==> src/rtl/cpu_controller.sv <==
// Multi-cycle fetch/decode/execute controller for the 16-bit SimpleRISC datapath.
// Optional branch support is enabled by defining CPU_CONTROLLER_BRANCH_EN.
module cpu_controller (
    input  logic        clk,
    input  logic        reset_n,
    input  logic [15:0] instr,
    input  logic [2:0]  status,
    output logic [2:0]  readnum,
    output logic [2:0]  writenum,
    output logic [1:0]  vsel,
    output logic [1:0]  asel,
    output logic [1:0]  bsel,
    output logic [1:0]  shift,
    output logic [1:0]  ALUop,
    output logic        loada,
    output logic        loadb,
    output logic        loadc,
    output logic        loads,
    output logic        write,
    output logic        load_ir,
    output logic        load_pc,
    output logic        reset_pc,
    output logic        pc_sel,
    output logic        load_addr,
    output logic        addr_sel,
    output logic [1:0]  mem_cmd,
    output logic        halted,
    output logic [4:0]  state_o
);

    typedef enum logic [4:0] {
        S_RST  = 5'd0,
        S_IF1  = 5'd1,
        S_IF2  = 5'd2,
        S_UPD  = 5'd3,
        S_DEC  = 5'd4,
        S_WIMM = 5'd5,
        S_GA   = 5'd6,
        S_GB   = 5'd7,
        S_EX   = 5'd8,
        S_WR   = 5'd9,
        S_AD   = 5'd10,
        S_LA   = 5'd11,
        S_MRD  = 5'd12,
        S_MWB  = 5'd13,
        S_SB   = 5'd14,
        S_SC   = 5'd15,
        S_MWR  = 5'd16,
        S_HALT = 5'd17
`ifdef CPU_CONTROLLER_BRANCH_EN
        ,
        S_BR1  = 5'd18,
        S_BR2  = 5'd19
`endif
    } state_t;

    localparam logic [1:0] MEM_NONE = 2'b00;
    localparam logic [1:0] MEM_RD   = 2'b01;
    localparam logic [1:0] MEM_WR   = 2'b10;

    state_t state_q;
    state_t state_d;

    logic [2:0] opcode;
    logic [1:0] op;
    logic [4:0] opc_op;
    logic [2:0] rn;
    logic [2:0] rd;
    logic [2:0] rm;
    logic [1:0] sh;
    logic       is_cmp;
    logic       is_mov_reg;
    logic       is_ldr;

    assign opcode     = instr[15:13];
    assign op         = instr[12:11];
    assign opc_op     = instr[15:11];
    assign rn         = instr[10:8];
    assign rd         = instr[7:5];
    assign sh         = instr[4:3];
    assign rm         = instr[2:0];
    assign is_cmp     = (opc_op == 5'b101_01);
    assign is_mov_reg = (opcode == 3'b110);
    assign is_ldr     = (opcode == 3'b011);
    assign state_o    = state_q;

`ifdef CPU_CONTROLLER_BRANCH_EN
    logic [2:0] cond;
    logic       flag_z;
    logic       flag_v;
    logic       flag_n;
    logic       br_taken;

    assign cond   = instr[10:8];
    assign flag_z = status[2];
    assign flag_v = status[1];
    assign flag_n = status[0];

    // Signed less-than is N xor V; conditions 101-111 are reserved and never taken.
    always_comb begin
        br_taken = 1'b0;
        case (cond)
            3'b000:  br_taken = 1'b1;
            3'b001:  br_taken = flag_z;
            3'b010:  br_taken = ~flag_z;
            3'b011:  br_taken = flag_n ^ flag_v;
            3'b100:  br_taken = (flag_n ^ flag_v) | flag_z;
            default: br_taken = 1'b0;
        endcase
    end
`else
    logic unused_status;
    assign unused_status = ^status;
`endif

    always_ff @(posedge clk or negedge reset_n) begin
        if (!reset_n) begin
            state_q <= S_RST;
        end else begin
            state_q <= state_d;
        end
    end

    always_comb begin
        state_d   = state_q;
        readnum   = 3'd0;
        writenum  = 3'd0;
        vsel      = 2'b00;
        asel      = 2'b00;
        bsel      = 2'b00;
        shift     = 2'b00;
        ALUop     = 2'b00;
        loada     = 1'b0;
        loadb     = 1'b0;
        loadc     = 1'b0;
        loads     = 1'b0;
        write     = 1'b0;
        load_ir   = 1'b0;
        load_pc   = 1'b0;
        reset_pc  = 1'b0;
        pc_sel    = 1'b0;
        load_addr = 1'b0;
        addr_sel  = 1'b0;
        mem_cmd   = MEM_NONE;
        halted    = 1'b0;

        case (state_q)
            S_RST: begin
                reset_pc = 1'b1;
                load_pc  = 1'b1;
                state_d  = S_IF1;
            end
            S_IF1: begin
                addr_sel = 1'b1;
                mem_cmd  = MEM_RD;
                state_d  = S_IF2;
            end
            // Read data is valid in IF2, so the IR captures it at the end of this cycle.
            S_IF2: begin
                addr_sel = 1'b1;
                mem_cmd  = MEM_RD;
                load_ir  = 1'b1;
                state_d  = S_UPD;
            end
            S_UPD: begin
                load_pc = 1'b1;
                state_d = S_DEC;
            end
            S_DEC: begin
                state_d = S_IF1;
                if (opcode == 3'b111) begin
                    state_d = S_HALT;
                end else begin
                    case (opc_op)
                        5'b110_10:                      state_d = S_WIMM;
                        5'b110_00, 5'b101_11:           state_d = S_GB;
                        5'b101_00, 5'b101_01, 5'b101_10: state_d = S_GA;
                        5'b011_00, 5'b100_00:           state_d = S_GA;
`ifdef CPU_CONTROLLER_BRANCH_EN
                        5'b001_00: if (br_taken) state_d = S_BR1;
`endif
                        default:                        state_d = S_IF1;
                    endcase
                end
            end
            S_WIMM: begin
                vsel     = 2'b10;
                writenum = rn;
                write    = 1'b1;
                state_d  = S_IF1;
            end
            S_GA: begin
                readnum = rn;
                loada   = 1'b1;
                state_d = (opcode == 3'b101) ? S_GB : S_AD;
            end
            S_GB: begin
                readnum = rm;
                loadb   = 1'b1;
                state_d = S_EX;
            end
            // Register MOV forces A to zero so the ALU passes the shifted B operand.
            S_EX: begin
                asel    = is_mov_reg ? 2'b01 : 2'b00;
                bsel    = 2'b00;
                shift   = sh;
                ALUop   = op;
                loadc   = 1'b1;
                loads   = is_cmp;
                state_d = is_cmp ? S_IF1 : S_WR;
            end
            S_WR: begin
                vsel     = 2'b00;
                writenum = rd;
                write    = 1'b1;
                state_d  = S_IF1;
            end
            S_AD: begin
                asel    = 2'b00;
                bsel    = 2'b01;
                ALUop   = 2'b00;
                loadc   = 1'b1;
                state_d = S_LA;
            end
            S_LA: begin
                load_addr = 1'b1;
                state_d   = is_ldr ? S_MRD : S_SB;
            end
            S_MRD: begin
                mem_cmd = MEM_RD;
                state_d = S_MWB;
            end
            S_MWB: begin
                mem_cmd  = MEM_RD;
                vsel     = 2'b01;
                writenum = rd;
                write    = 1'b1;
                state_d  = S_IF1;
            end
            S_SB: begin
                readnum = rd;
                loadb   = 1'b1;
                state_d = S_SC;
            end
            S_SC: begin
                asel    = 2'b01;
                bsel    = 2'b00;
                shift   = 2'b00;
                ALUop   = 2'b00;
                loadc   = 1'b1;
                state_d = S_MWR;
            end
            S_MWR: begin
                mem_cmd = MEM_WR;
                state_d = S_IF1;
            end
`ifdef CPU_CONTROLLER_BRANCH_EN
            // PC already holds address+1 here, so PC + sximm8 gives the branch target.
            S_BR1: begin
                asel    = 2'b10;
                bsel    = 2'b10;
                ALUop   = 2'b00;
                loadc   = 1'b1;
                state_d = S_BR2;
            end
            S_BR2: begin
                load_pc = 1'b1;
                pc_sel  = 1'b1;
                state_d = S_IF1;
            end
`endif
            S_HALT: begin
                halted  = 1'b1;
                state_d = S_HALT;
            end
            default: begin
                state_d = S_RST;
            end
        endcase
    end

endmodule

==> config.mk <==
export PLATFORM = ihp-sg13g2
export DESIGN_NAME = cpu_controller
export DESIGN_NICKNAME = d
export VERILOG_FILES = /design/src/rtl/cpu_controller.sv
export SDC_FILE = /design/constraint.sdc
export NUM_CORES = 1
export LEC_CHECK = 0
export ABC_AREA = 1
export BUFFER_PORTS_ARGS = -buffer_cell sg13g2_buf_2
export CORE_MARGIN = 24
export CORE_UTILIZATION = 33
export DETAILED_ROUTE_END_ITERATION = 10
export PLACE_DENSITY = 0.59
export SETUP_SLACK_MARGIN = 0.15
export SLEW_MARGIN = 10
export SYNTH_ARGS = -nofsm -noshare
export SYNTH_HDL_FRONTEND = slang
export SYNTH_SLANG_ARGS = --single-unit
==> constraint.sdc <==
create_clock -name clk -period 1.95 [get_ports clk]
set_input_delay 0.39 -clock clk [delete_from_list [all_inputs] [get_ports clk]]
set_output_delay 0.39 -clock clk [all_outputs]
set_load 0.01 [all_outputs]
==> metrics.cfg, run 1 <==
[logic_synthesis]
synth_cell_types = 19
ys_ff_latch = 5
avgSynthCellArea_um2 = 9.58
synth_top_cell_area_share_pct = 19.5
synth-seq-area-share_pct = 18.3
ys_dominant_reg_cell = dfrbpq_1
netlist_top_cells_area = nand2_1 19%, dfrbpq_1 18%, inv_1 11%, nor2_1 9.7%, nand3_1 8.8%
synth_common_cells = 36 x nand2_1, 26 x inv_1, 18 x nor2_1
instance_count_of_the_mapped_netlist = 140
netlist_area_um2 = 1340
ys_warn_count = 1
post-synth-top-count-cell = nand2_1
yosysTopAreaCell = nand2_1

[critical_path]
criticalPathCategory = reg2out
critical_path.max_fanout = 7
worst_setup_path_start_kind = flop
worst_setup_end_kind = output port
worst_path_largest_cell_delay_ns = 0.23
cpLargestDelayFamily = simple AND/OR/NAND/NOR gates
critical_path.cell_chain = buf_1, nor3_2, and2_2, nand2_1, o21ai_1, buf_2
worstPathArrival_ns = 1.11
worstPathBufferInverterCount = 2
critPathRequiredTime_ns = 1.56
cpMaxStageDelayCell = dfrbpq_1

[finish]
post_route_cells_drive_above_1_share_pct = 33.9
largest_reg_flops = 5
finish.utilization_pct = 46.3
stdcell_area_um2 = 1770
antenna_cells = 0
final_nets = 214
syn_to_final_growth_pct = 32.2
fillCellCount = 280
final_cell_count_no_fill = 192

[routing]
antenna_left = 0
drt_iter0_drcs = 45
route.detailed.vias_per_inst = 5.02
detailroute.via_count = 963
wire_per_inst_um = 21.3
finalWirelength_mm = 4.10
tritonroute_pass_1_iters = 4
route.detailed.drc = 0

[sta]
final.period_utilization_pct = 76.7
pins_over_their_fanout_limit = 0
fmaxAchievable_mhz = 669
number_of_endpoints_with_negative_hold_slack_in_the_final_report = 0
totalNegativeSetupSlack_ns = 0
timing.slew.headroom_pct = 91.8
setup_repair_after_global_routing_missed_its_margin = no
worst_hold_slack_ns = 0.449
drv_slew = 0
final.setup_skew_ns = 0.00327
setup_viol = 0
tightest_slew_ns = 0.205
final_period_minus_worst_setup_slack_ns = 1.50

[clocking]
clock_path_buffers = 2
insertion_delay_ns = 0.15
ctsRootBufferMaster = buf_2
cts_tree = built
post_cts_hold_buffer_count = 0
numCtsBuffers = 3
htree_levels = 1
cts_repair_resize_count = 0
clkTransAtPathRegs_ns = 0.04
cts.repair_timing.setup_buffer_count = 0
cts_num_sinks = 5

[placement]
replace_congestion = 0.533
post-dp-hpwl_mm = 3.62
dp_cells = 188
dpl-instance-area_um2 = 1740
place.port_buffers = 49

[global_routing]
globalRoute.totalOverflow = 0
grt_start_max_net_pins = 9
globalRouteTotalUtil_pct = 4.60
wire_length_of_the_first_global_routing_pass_mm = 6.29
antenna_found_initial = 0
vias_in_the_first_global_route = 1010

[floorplanning]
die_w_um = 112
tap-cell-count = 0
die_h_um = 112
floorplan.die_area_um2 = 12500
std_cell_rows = 16
core_area_um2 = 3830
io_pins = 56
start_util_pct = 35.0

[pwr]
power-per-cell-area_nw_per_um2 = 393
peakVddDrop_mv = 2.80
cellLeakagePower_uw = 0.132

[run_status]
run_status = complete, no violations

[job]
drv.max_cap_violation_count = 0

[worst_hold_path]
hold_class = in2async

cells by family (layout without fill, tap and decap cells):
kind of cell    count (synthesis)  count (layout)  share of synthesized area, %
compound gates                 13              13                          8.80
buf+inv                        31              81                          16.1
flops                           5               5                          18.3
simple gates                   90              90                          56.3
other cells                     1               3                         0.541
worst paths after layout:
| path | from | endpoint | slack, ns | cells after the start |
|---|---|---|---|---|
| max | state_o[4]$_DFF_PN0_ | writenum[1] | 0.45 | 6 |
| min | reset_n | state_o[4]$_DFF_PN0_ | 0.45 | 1 |
| min in group clk | state_o[4]$_DFF_PN0_ | state_o[4]$_DFF_PN0_ | 0.47 | 2 |
| max in group asynchronous | reset_n | state_o[3]$_DFF_PN0_ | 1.48 | 1 |
| max reg2reg | state_o[4]$_DFF_PN0_ | state_o[3]$_DFF_PN0_ | 0.94 | 6 |
| min reg2reg | state_o[4]$_DFF_PN0_ | state_o[4]$_DFF_PN0_ | 0.47 | 2 |
through the flow:
stage                     total power (uW)  setup slack, ns
after global routing                   771            0.350
after floorplan                        467            0.750
final                                  698            0.454
after CTS                              709            0.442
after detailed placement               647            0.559
after global placement                 647            0.564
worst register-to-register path: cells and delay by family, from the launching register on:
family                 cells  stage delay, ns
AOI/OAI and AO/OA          1            0.10
DFF                        1            0.23
buffers and inverters      1            0.15
and+or+nand+nor            4            0.41
placed cells by master (no fill, tap or decap), drive strengths merged:
master | netlist | final
nand2b | 2 | 2
and2 | 1 | 1
buf | 4 | 53
a21oi | 5 | 5
nor4 | 2 | 2
nand2 | 41 | 41
nor2 | 22 | 22
nand3 | 13 | 13
nor2b | 4 | 4
inv | 27 | 28
o21ai | 8 | 8
nor3 | 5 | 5
dfrbpq | 5 | 5
tielo | 1 | 3
power breakdown:
| group | switching, uW | internal, uW | total [uW] |
|---|---|---|---|
| combinational | 251 | 163 | 414 |
| clock | 26.9 | 31.7 | 58.7 |
| sequential | 35.0 | 189 | 224 |
| total | 313 | 384 | 698 |
final cells by class:
class	instances	area [um2]	share of cell area, %
inverter	27	149	8.39
timing repair buffer	50	452	25.5
sequential	5	245	13.8
tie	3	21.8	1.23
clock inverter	1	5.44	0.307
clock buffer	3	27.2	1.54
multi-input combinational	103	873	49.2
metal layers:
| layer | track usage [%] | up-vias | wire length [um] |
|---|---|---|---|
| Metal1 | - | 531 | - |
| Metal2 | 11.2 | 422 | 2220 |
| Metal3 | 7.57 | 10 | 1860 |
| Metal4 | 0 | 0 | 15 |
| Metal5 | 0 | - | 0 |
(Power assumes the default switching activity.)
==> inputs of run 2 (changes only) <==
--- a/config.mk
+++ b/config.mk
@@ -10,7 +10,7 @@
 export CORE_MARGIN = 24
 export CORE_UTILIZATION = 33
 export DETAILED_ROUTE_END_ITERATION = 10
-export PLACE_DENSITY = 0.59
+export PLACE_DENSITY = 0.62
 export SETUP_SLACK_MARGIN = 0.15
 export SLEW_MARGIN = 10
 export SYNTH_ARGS = -nofsm -noshare
==> constraint.sdc (replaced) <==
create_clock -name clk -period 1.3 [get_ports clk]
set_input_delay 0.26 -clock clk [delete_from_list [all_inputs] [get_ports clk]]
set_output_delay 0.26 -clock clk [all_outputs]
set_load 0.01 [all_outputs]
==> run 2 against run 1 <==
  * Global-route usage is 0.67 points higher
  * Worst setup slack lost 0.37 ns
  * Clock power increased by 46%
  * Combinational power up 150%
  * Non-clock buffer count increased by 53
  * Sequential share of layout area shrank 3.3 points
  * Count of clock-buffer cells in the layout unchanged
  * Via count increased by 30%
  * Die area stayed put
  * Flip-flop and latch count is the same
  * Critical endpoint is now readnum[0]
  * Largest cell class unchanged
==> metrics.cfg, run 2 (synthesized netlist as in run 1, its figures left out) <==
[run_status]
run_status = complete, no violations

[routing]
route.detailed.vias_per_inst = 5.09
route.detailed.drc = 0
finalWirelength_mm = 5.29
tritonroute_pass_1_iters = 4
antenna_left = 0
wire_per_inst_um = 21.6
detailroute.via_count = 1248
drt_iter0_drcs = 100

[floorplanning]
io_pins = 56
floorplan.die_area_um2 = 12500
tap-cell-count = 0
die_h_um = 112
die_w_um = 112
std_cell_rows = 16
core_area_um2 = 3830
start_util_pct = 35.0

[pwr]
power-per-cell-area_nw_per_um2 = 606
cellLeakagePower_uw = 0.105
peakVddDrop_mv = 7.38

[global_routing]
antenna_found_initial = 0
vias_in_the_first_global_route = 1125
grt_start_max_net_pins = 8
globalRoute.totalOverflow = 0
wire_length_of_the_first_global_routing_pass_mm = 7.29
globalRouteTotalUtil_pct = 5.27

[job]
drv.max_cap_violation_count = 0

[clocking]
insertion_delay_ns = 0.14
cts_tree = built
cts_num_sinks = 5
clkTransAtPathRegs_ns = 0.04
htree_levels = 1
numCtsBuffers = 3
clock_path_buffers = 2
ctsRootBufferMaster = buf_2

[sta]
final.period_utilization_pct = 93.7
pins_over_their_fanout_limit = 0
tightest_slew_ns = 0.140
number_of_endpoints_with_negative_hold_slack_in_the_final_report = 0
drv_slew = 0
fmaxAchievable_mhz = 821
setup_repair_after_global_routing_missed_its_margin = yes
totalNegativeSetupSlack_ns = 0
final.setup_skew_ns = 0.00331
setup_viol = 0
final_period_minus_worst_setup_slack_ns = 1.22
timing.slew.headroom_pct = 94.4
worst_hold_slack_ns = 0.323

[critical_path]
worstSetupStartpoint = state_o[2]$_DFF_PN0_
worst_setup_path_start_kind = flop
rr_endpoint = state_o[4]$_DFF_PN0_
worstPathArrival_ns = 0.96
rrSetupSlack_ns = 0.14
criticalPathCategory = reg2out
reg2reg_path_depth = 12
crit_end = readnum[0]
worst_setup_end_kind = output port
reg2reg_from = state_o[2]$_DFF_PN0_
critical_path.max_fanout = 4
critPathRequiredTime_ns = 1.04

[finish]
syn_to_final_growth_pct = 80.0
fillCellCount = 228
final_nets = 267
layout_commonest_cell = buf_2
antenna_cells = 0
post_route_cells_drive_above_1_share_pct = 47.8
most_used_cells_in_the_layout_excluding_fill_and_tap_cells = 56 x buf_2, 44 x buf_1, 21 x nand2_2
largest_reg_flops = 5

[placement]
place.port_buffers = 49
post-dp-hpwl_mm = 3.64
replace_congestion = 0.547

[worst_hold_path]
hold_class = in2async

## run 2: what timing repair did
action,4_1_cts,5_1_grt
setup buffers,30,21
resized for setup,20,38
setup endpoints to repair,25,29
hold buffers,0,0
pin swaps,8,15
cloned,0,0
## run 2: worst min-delay path by stage
| stage | from | depth (start not counted) | to | slack (ns) |
|---|---|---|---|---|
| final | reset_n | 1 | state_o[3]$_DFF_PN0_ | 0.32 |
| after global routing | reset_n | 1 | state_o[2]$_DFF_PN0_ | 0.32 |
| after floorplan | reset_n | 0 | state_o[0]$_DFF_PN0_ | 0.36 |
| after CTS | reset_n | 1 | state_o[3]$_DFF_PN0_ | 0.32 |
| after detailed placement | reset_n | 1 | state_o[2]$_DFF_PN0_ | 0.47 |
| after global placement | reset_n | 1 | state_o[4]$_DFF_PN0_ | 0.47 |
## run 2: final cells by class
| class | instances | area, um2 | area share [%] |
|---|---|---|---|
| clock buffer | 3 | 27.2 | 1.13 |
| clock inverter | 1 | 5.44 | 0.226 |
| inverter | 27 | 176 | 7.29 |
| multi-input combinational | 103 | 987 | 40.9 |
| sequential | 5 | 254 | 10.5 |
| tie | 3 | 21.8 | 0.902 |
| timing repair buffer | 103 | 942 | 39.0 |
## run 2: stage by stage
stage               std cells  area (um2)  power [uW]  setup WS, ns  util [%]
floorplan                 142        1360         701         0.277         -
global placement          190        1750         975         0.159      45.8
detailed placement        190        1750         981         0.137      45.8
CTS                       224        2080        1230         0.108      54.2
global route              245        2410        1580        0.0250      63.0
finish                    245        2410        1460        0.0815      63.0
## run 2: power breakdown
part,switching [uW],internal [uW]
sequential,55.6,294
combinational,545,482
clock,38.0,47.5
total,639,824
## run 2: worst max-delay path: stages (launching register included)
cell	delay [ns]
dfrbpq_2	0.22
inv_2	0.05
nor3_2	0.12
buf_2	0.13
nand2_2	0.06
inv_2	0.06
nand2_1	0.05
nand3_1	0.05
buf_2	0.09
## run 2: metal layers
metal	vias to the layer above	wire, um	global-route usage [%]
Metal4	0	412	0
Metal3	61	2240	7.71
Metal2	552	2640	14.2
Metal5	-	0	0
Metal1	635	-	-
==> inputs of run 3 (changes only) <==
--- a/config.mk
+++ b/config.mk
@@ -5,12 +5,10 @@
 export SDC_FILE = /design/constraint.sdc
 export NUM_CORES = 1
 export LEC_CHECK = 0
-export ABC_AREA = 1
 export BUFFER_PORTS_ARGS = -buffer_cell sg13g2_buf_2
-export CORE_MARGIN = 24
 export CORE_UTILIZATION = 33
 export DETAILED_ROUTE_END_ITERATION = 10
-export PLACE_DENSITY = 0.62
+export PLACE_DENSITY = 0.59
 export SETUP_SLACK_MARGIN = 0.15
 export SLEW_MARGIN = 10
 export SYNTH_ARGS = -nofsm -noshare
==> constraint.sdc (replaced) <==
create_clock -name clk -period 1.2 [get_ports clk]
set_input_delay 0.24 -clock clk [delete_from_list [all_inputs] [get_ports clk]]
set_output_delay 0.24 -clock clk [all_outputs]
set_load 0.01 [all_outputs]
==> run 3 against run 2 <==
  * Clock skew hardly changed
  * Non-clock buffer count is 4 lower
  * Area after synthesis is 3.5% higher
  * Register-to-register slack worse by 0.06 ns
  * Flip-flop and latch count stayed put
  * Cell area is 1.8% higher
  * Cell count is 9.4% lower
  * Sequential share of layout area is 0.19 points lower
  * Wire length is 3.7% lower
  * Largest power group unchanged
==> metrics.cfg, run 3 <==
[run_status]
run_status = complete, no violations

[finish]
syn_to_final_growth_pct = 77.0
layout_commonest_cell = buf_2
largest_reg_flops = 5
post_route_cells_drive_above_1_share_pct = 46.4
final_cell_count_no_fill = 222
most_used_cells_in_the_layout_excluding_fill_and_tap_cells = 67 x buf_2, 23 x buf_1, 14 x nand2_1
final_nets = 244
antenna_cells = 0

[routing]
tritonroute_pass_1_iters = 4
routed_wl_metal3_mm = 1.89
drt_iter0_drcs = 130
metal4RoutedLength_um = 209
dr.max_layer_used = Metal4
detailroute.via_count = 1214
finalWirelength_mm = 5.09
wirelength_metal2_mm = 2.99
wire_per_inst_um = 22.9
antenna_left = 0
route.detailed.vias_per_inst = 5.47
route.detailed.drc = 0

[critical_path]
worst_setup_end_kind = output port
cpLargestDelayFamily = simple AND/OR/NAND/NOR gates
reg2reg_from = state_o[3]$_DFF_PN0_
worstPathBufferInverterCount = 1
cpMaxStageDelayCell = dfrbpq_2
critPathRequiredTime_ns = 0.96
worst_setup_path_start_kind = flop
critical_path_cell_count = 5
worstSetupStartpoint = state_o[3]$_DFF_PN0_
cp_common_cell = nand2_1
critical_path.cell_chain = nand2b_2, nor3_2, nand2_1, nand2_1, buf_2
rr_endpoint = state_o[0]$_DFF_PN0_
worst_path_largest_cell_delay_ns = 0.22
crit_end = readnum[1]
critical_path.max_fanout = 6
criticalPathCategory = reg2out
rrSetupSlack_ns = 0.08
reg2reg_path_depth = 6
worstPathArrival_ns = 0.92

[floorplanning]
io_pins = 56
tap-cell-count = 0
floorplan.die_area_um2 = 9970
start_util_pct = 35.7
core_area_um2 = 3890
die_h_um = 99.9
die_w_um = 99.9
std_cell_rows = 16

[clocking]
clock_path_buffers = 2
insertion_delay_ns = 0.14
numCtsBuffers = 3
clkTransAtPathRegs_ns = 0.04
cts_num_sinks = 5
ctsRootBufferMaster = buf_2
htree_levels = 1
cts_tree = built

[sta]
number_of_endpoints_with_negative_hold_slack_in_the_final_report = 0
fmaxAchievable_mhz = 863
setup_viol = 0
totalNegativeSetupSlack_ns = 0
tightest_slew_ns = 0.176
final_period_minus_worst_setup_slack_ns = 1.16
final.period_utilization_pct = 96.5
drv_slew = 0
timing.slew.headroom_pct = 93.0
final.setup_skew_ns = 0.00341
setup_repair_after_global_routing_missed_its_margin = yes
pins_over_their_fanout_limit = 0

[global_routing]
vias_in_the_first_global_route = 1160
wire_length_of_the_first_global_routing_pass_mm = 7.57
globalRouteTotalUtil_pct = 6.71
globalRoute.totalOverflow = 0
grt_start_max_net_pins = 9
antenna_found_initial = 0

[placement]
replace_congestion = 0.496
dp_cells = 185
post-dp-hpwl_mm = 3.61
place.port_buffers = 49

[logic_synthesis]
netlist_top_cells_area = dfrbpq_1 18%, nor2_1 8.4%, nand2_1 7.8%, a22oi_1 6.3%, o21ai_1 5.9%
synth-seq-area-share_pct = 17.7
ys_ff_latch = 5
ys_warn_count = 1
synth_top_cell_area_share_pct = 17.7
synth_common_cells = 16 x nor2_1, 15 x nand2_1, 9 x o21ai_1
instance_count_of_the_mapped_netlist = 126
ys_dominant_reg_cell = dfrbpq_1
post-synth-top-count-cell = nor2_1
avgSynthCellArea_um2 = 11.0
synth_cell_types = 27
netlist_area_um2 = 1390
yosysTopAreaCell = dfrbpq_1

[pwr]
power-per-cell-area_nw_per_um2 = 717
cellLeakagePower_uw = 0.111
peakVddDrop_mv = 4.73

[worst_hold_path]
hold_class = in2async

[job]
drv.max_cap_violation_count = 0

[run 3: cell types whose count changed after synthesis, moves of 5 or more]
cell,before,now
inv_1,26,4
nand3_1,13,4
nand2_2,5,0
a22oi_1,0,8
and2_1,0,7
nand2b_1,2,8
nor3_1,3,8
nand2_1,36,15
[run 3: through the flow]
stage | hold WS, ns | util (%) | area (um2) | total power, uW | setup WS (ns)
2_1_floorplan | 0.337 | - | 1400 | 870 | 0.182
3_3_place_gp | 0.449 | 48.4 | 1880 | 1230 | 0.0749
3_5_place_dp | 0.453 | 48.4 | 1880 | 1230 | 0.0462
4_1_cts | 0.308 | 57.2 | 2220 | 1550 | 0.0688
5_1_grt | 0.300 | 63.2 | 2460 | 1900 | -0.0456
6_report | 0.308 | 63.2 | 2460 | 1760 | 0.0418
[run 3: layout make-up]
class                   instances  area (um2)
tie cells                       3        21.8
clock buffers                   3        27.2
fillers                       206        1430
multi-input cells             107        1090
clock inverters                 1        5.44
flip-flops and latches          5         254
repair buffers                 99        1030
inverters                       4        23.6
[run 3: layer usage]
layer	GRT usage, %	up-vias
Metal1	-	630
Metal2	19.2	546
Metal3	8.97	38
Metal4	0	0
Metal5	0	-
[run 3: worst min path at each step]
stage | endpoint | slack (ns) | depth (start not counted)
6_report | state_o[3]$_DFF_PN0_ | 0.31 | 1
5_1_grt | state_o[0]$_DFF_PN0_ | 0.30 | 1
4_1_cts | state_o[3]$_DFF_PN0_ | 0.31 | 1
3_5_place_dp | state_o[3]$_DFF_PN0_ | 0.45 | 1
3_3_place_gp | state_o[4]$_DFF_PN0_ | 0.45 | 1
2_1_floorplan | state_o[0]$_DFF_PN0_ | 0.34 | 0
[run 3: cells by family (layout without fill, tap and decap cells)]
family,after synthesis,count (layout),share of synthesized area (%)
and+or+nand+nor,78,78,52.4
buffers and inverters,13,107,7.98
xor gates and xnor gates,1,1,1.05
other,1,3,0.523
AOI/OAI and AO/OA,28,28,20.4
DFF,5,5,17.7
[run 3: where the power goes]
| part | internal [uW] | switching (uW) |
|---|---|---|
| Sequential | 317 | 59.9 |
| Combinational | 691 | 603 |
| Clock | 51.4 | 38.4 |
[run 3: timing repair]
item / in CTS / in global routing
resized for setup: 37 / 21
gates cloned: 0 / 0
setup buffers: 20 / 13
pin swaps: 13 / 14
endpoints found under the hold margin: 0 / 0
hold buffers: 0 / 0
setup endpoints to repair: 28 / 30
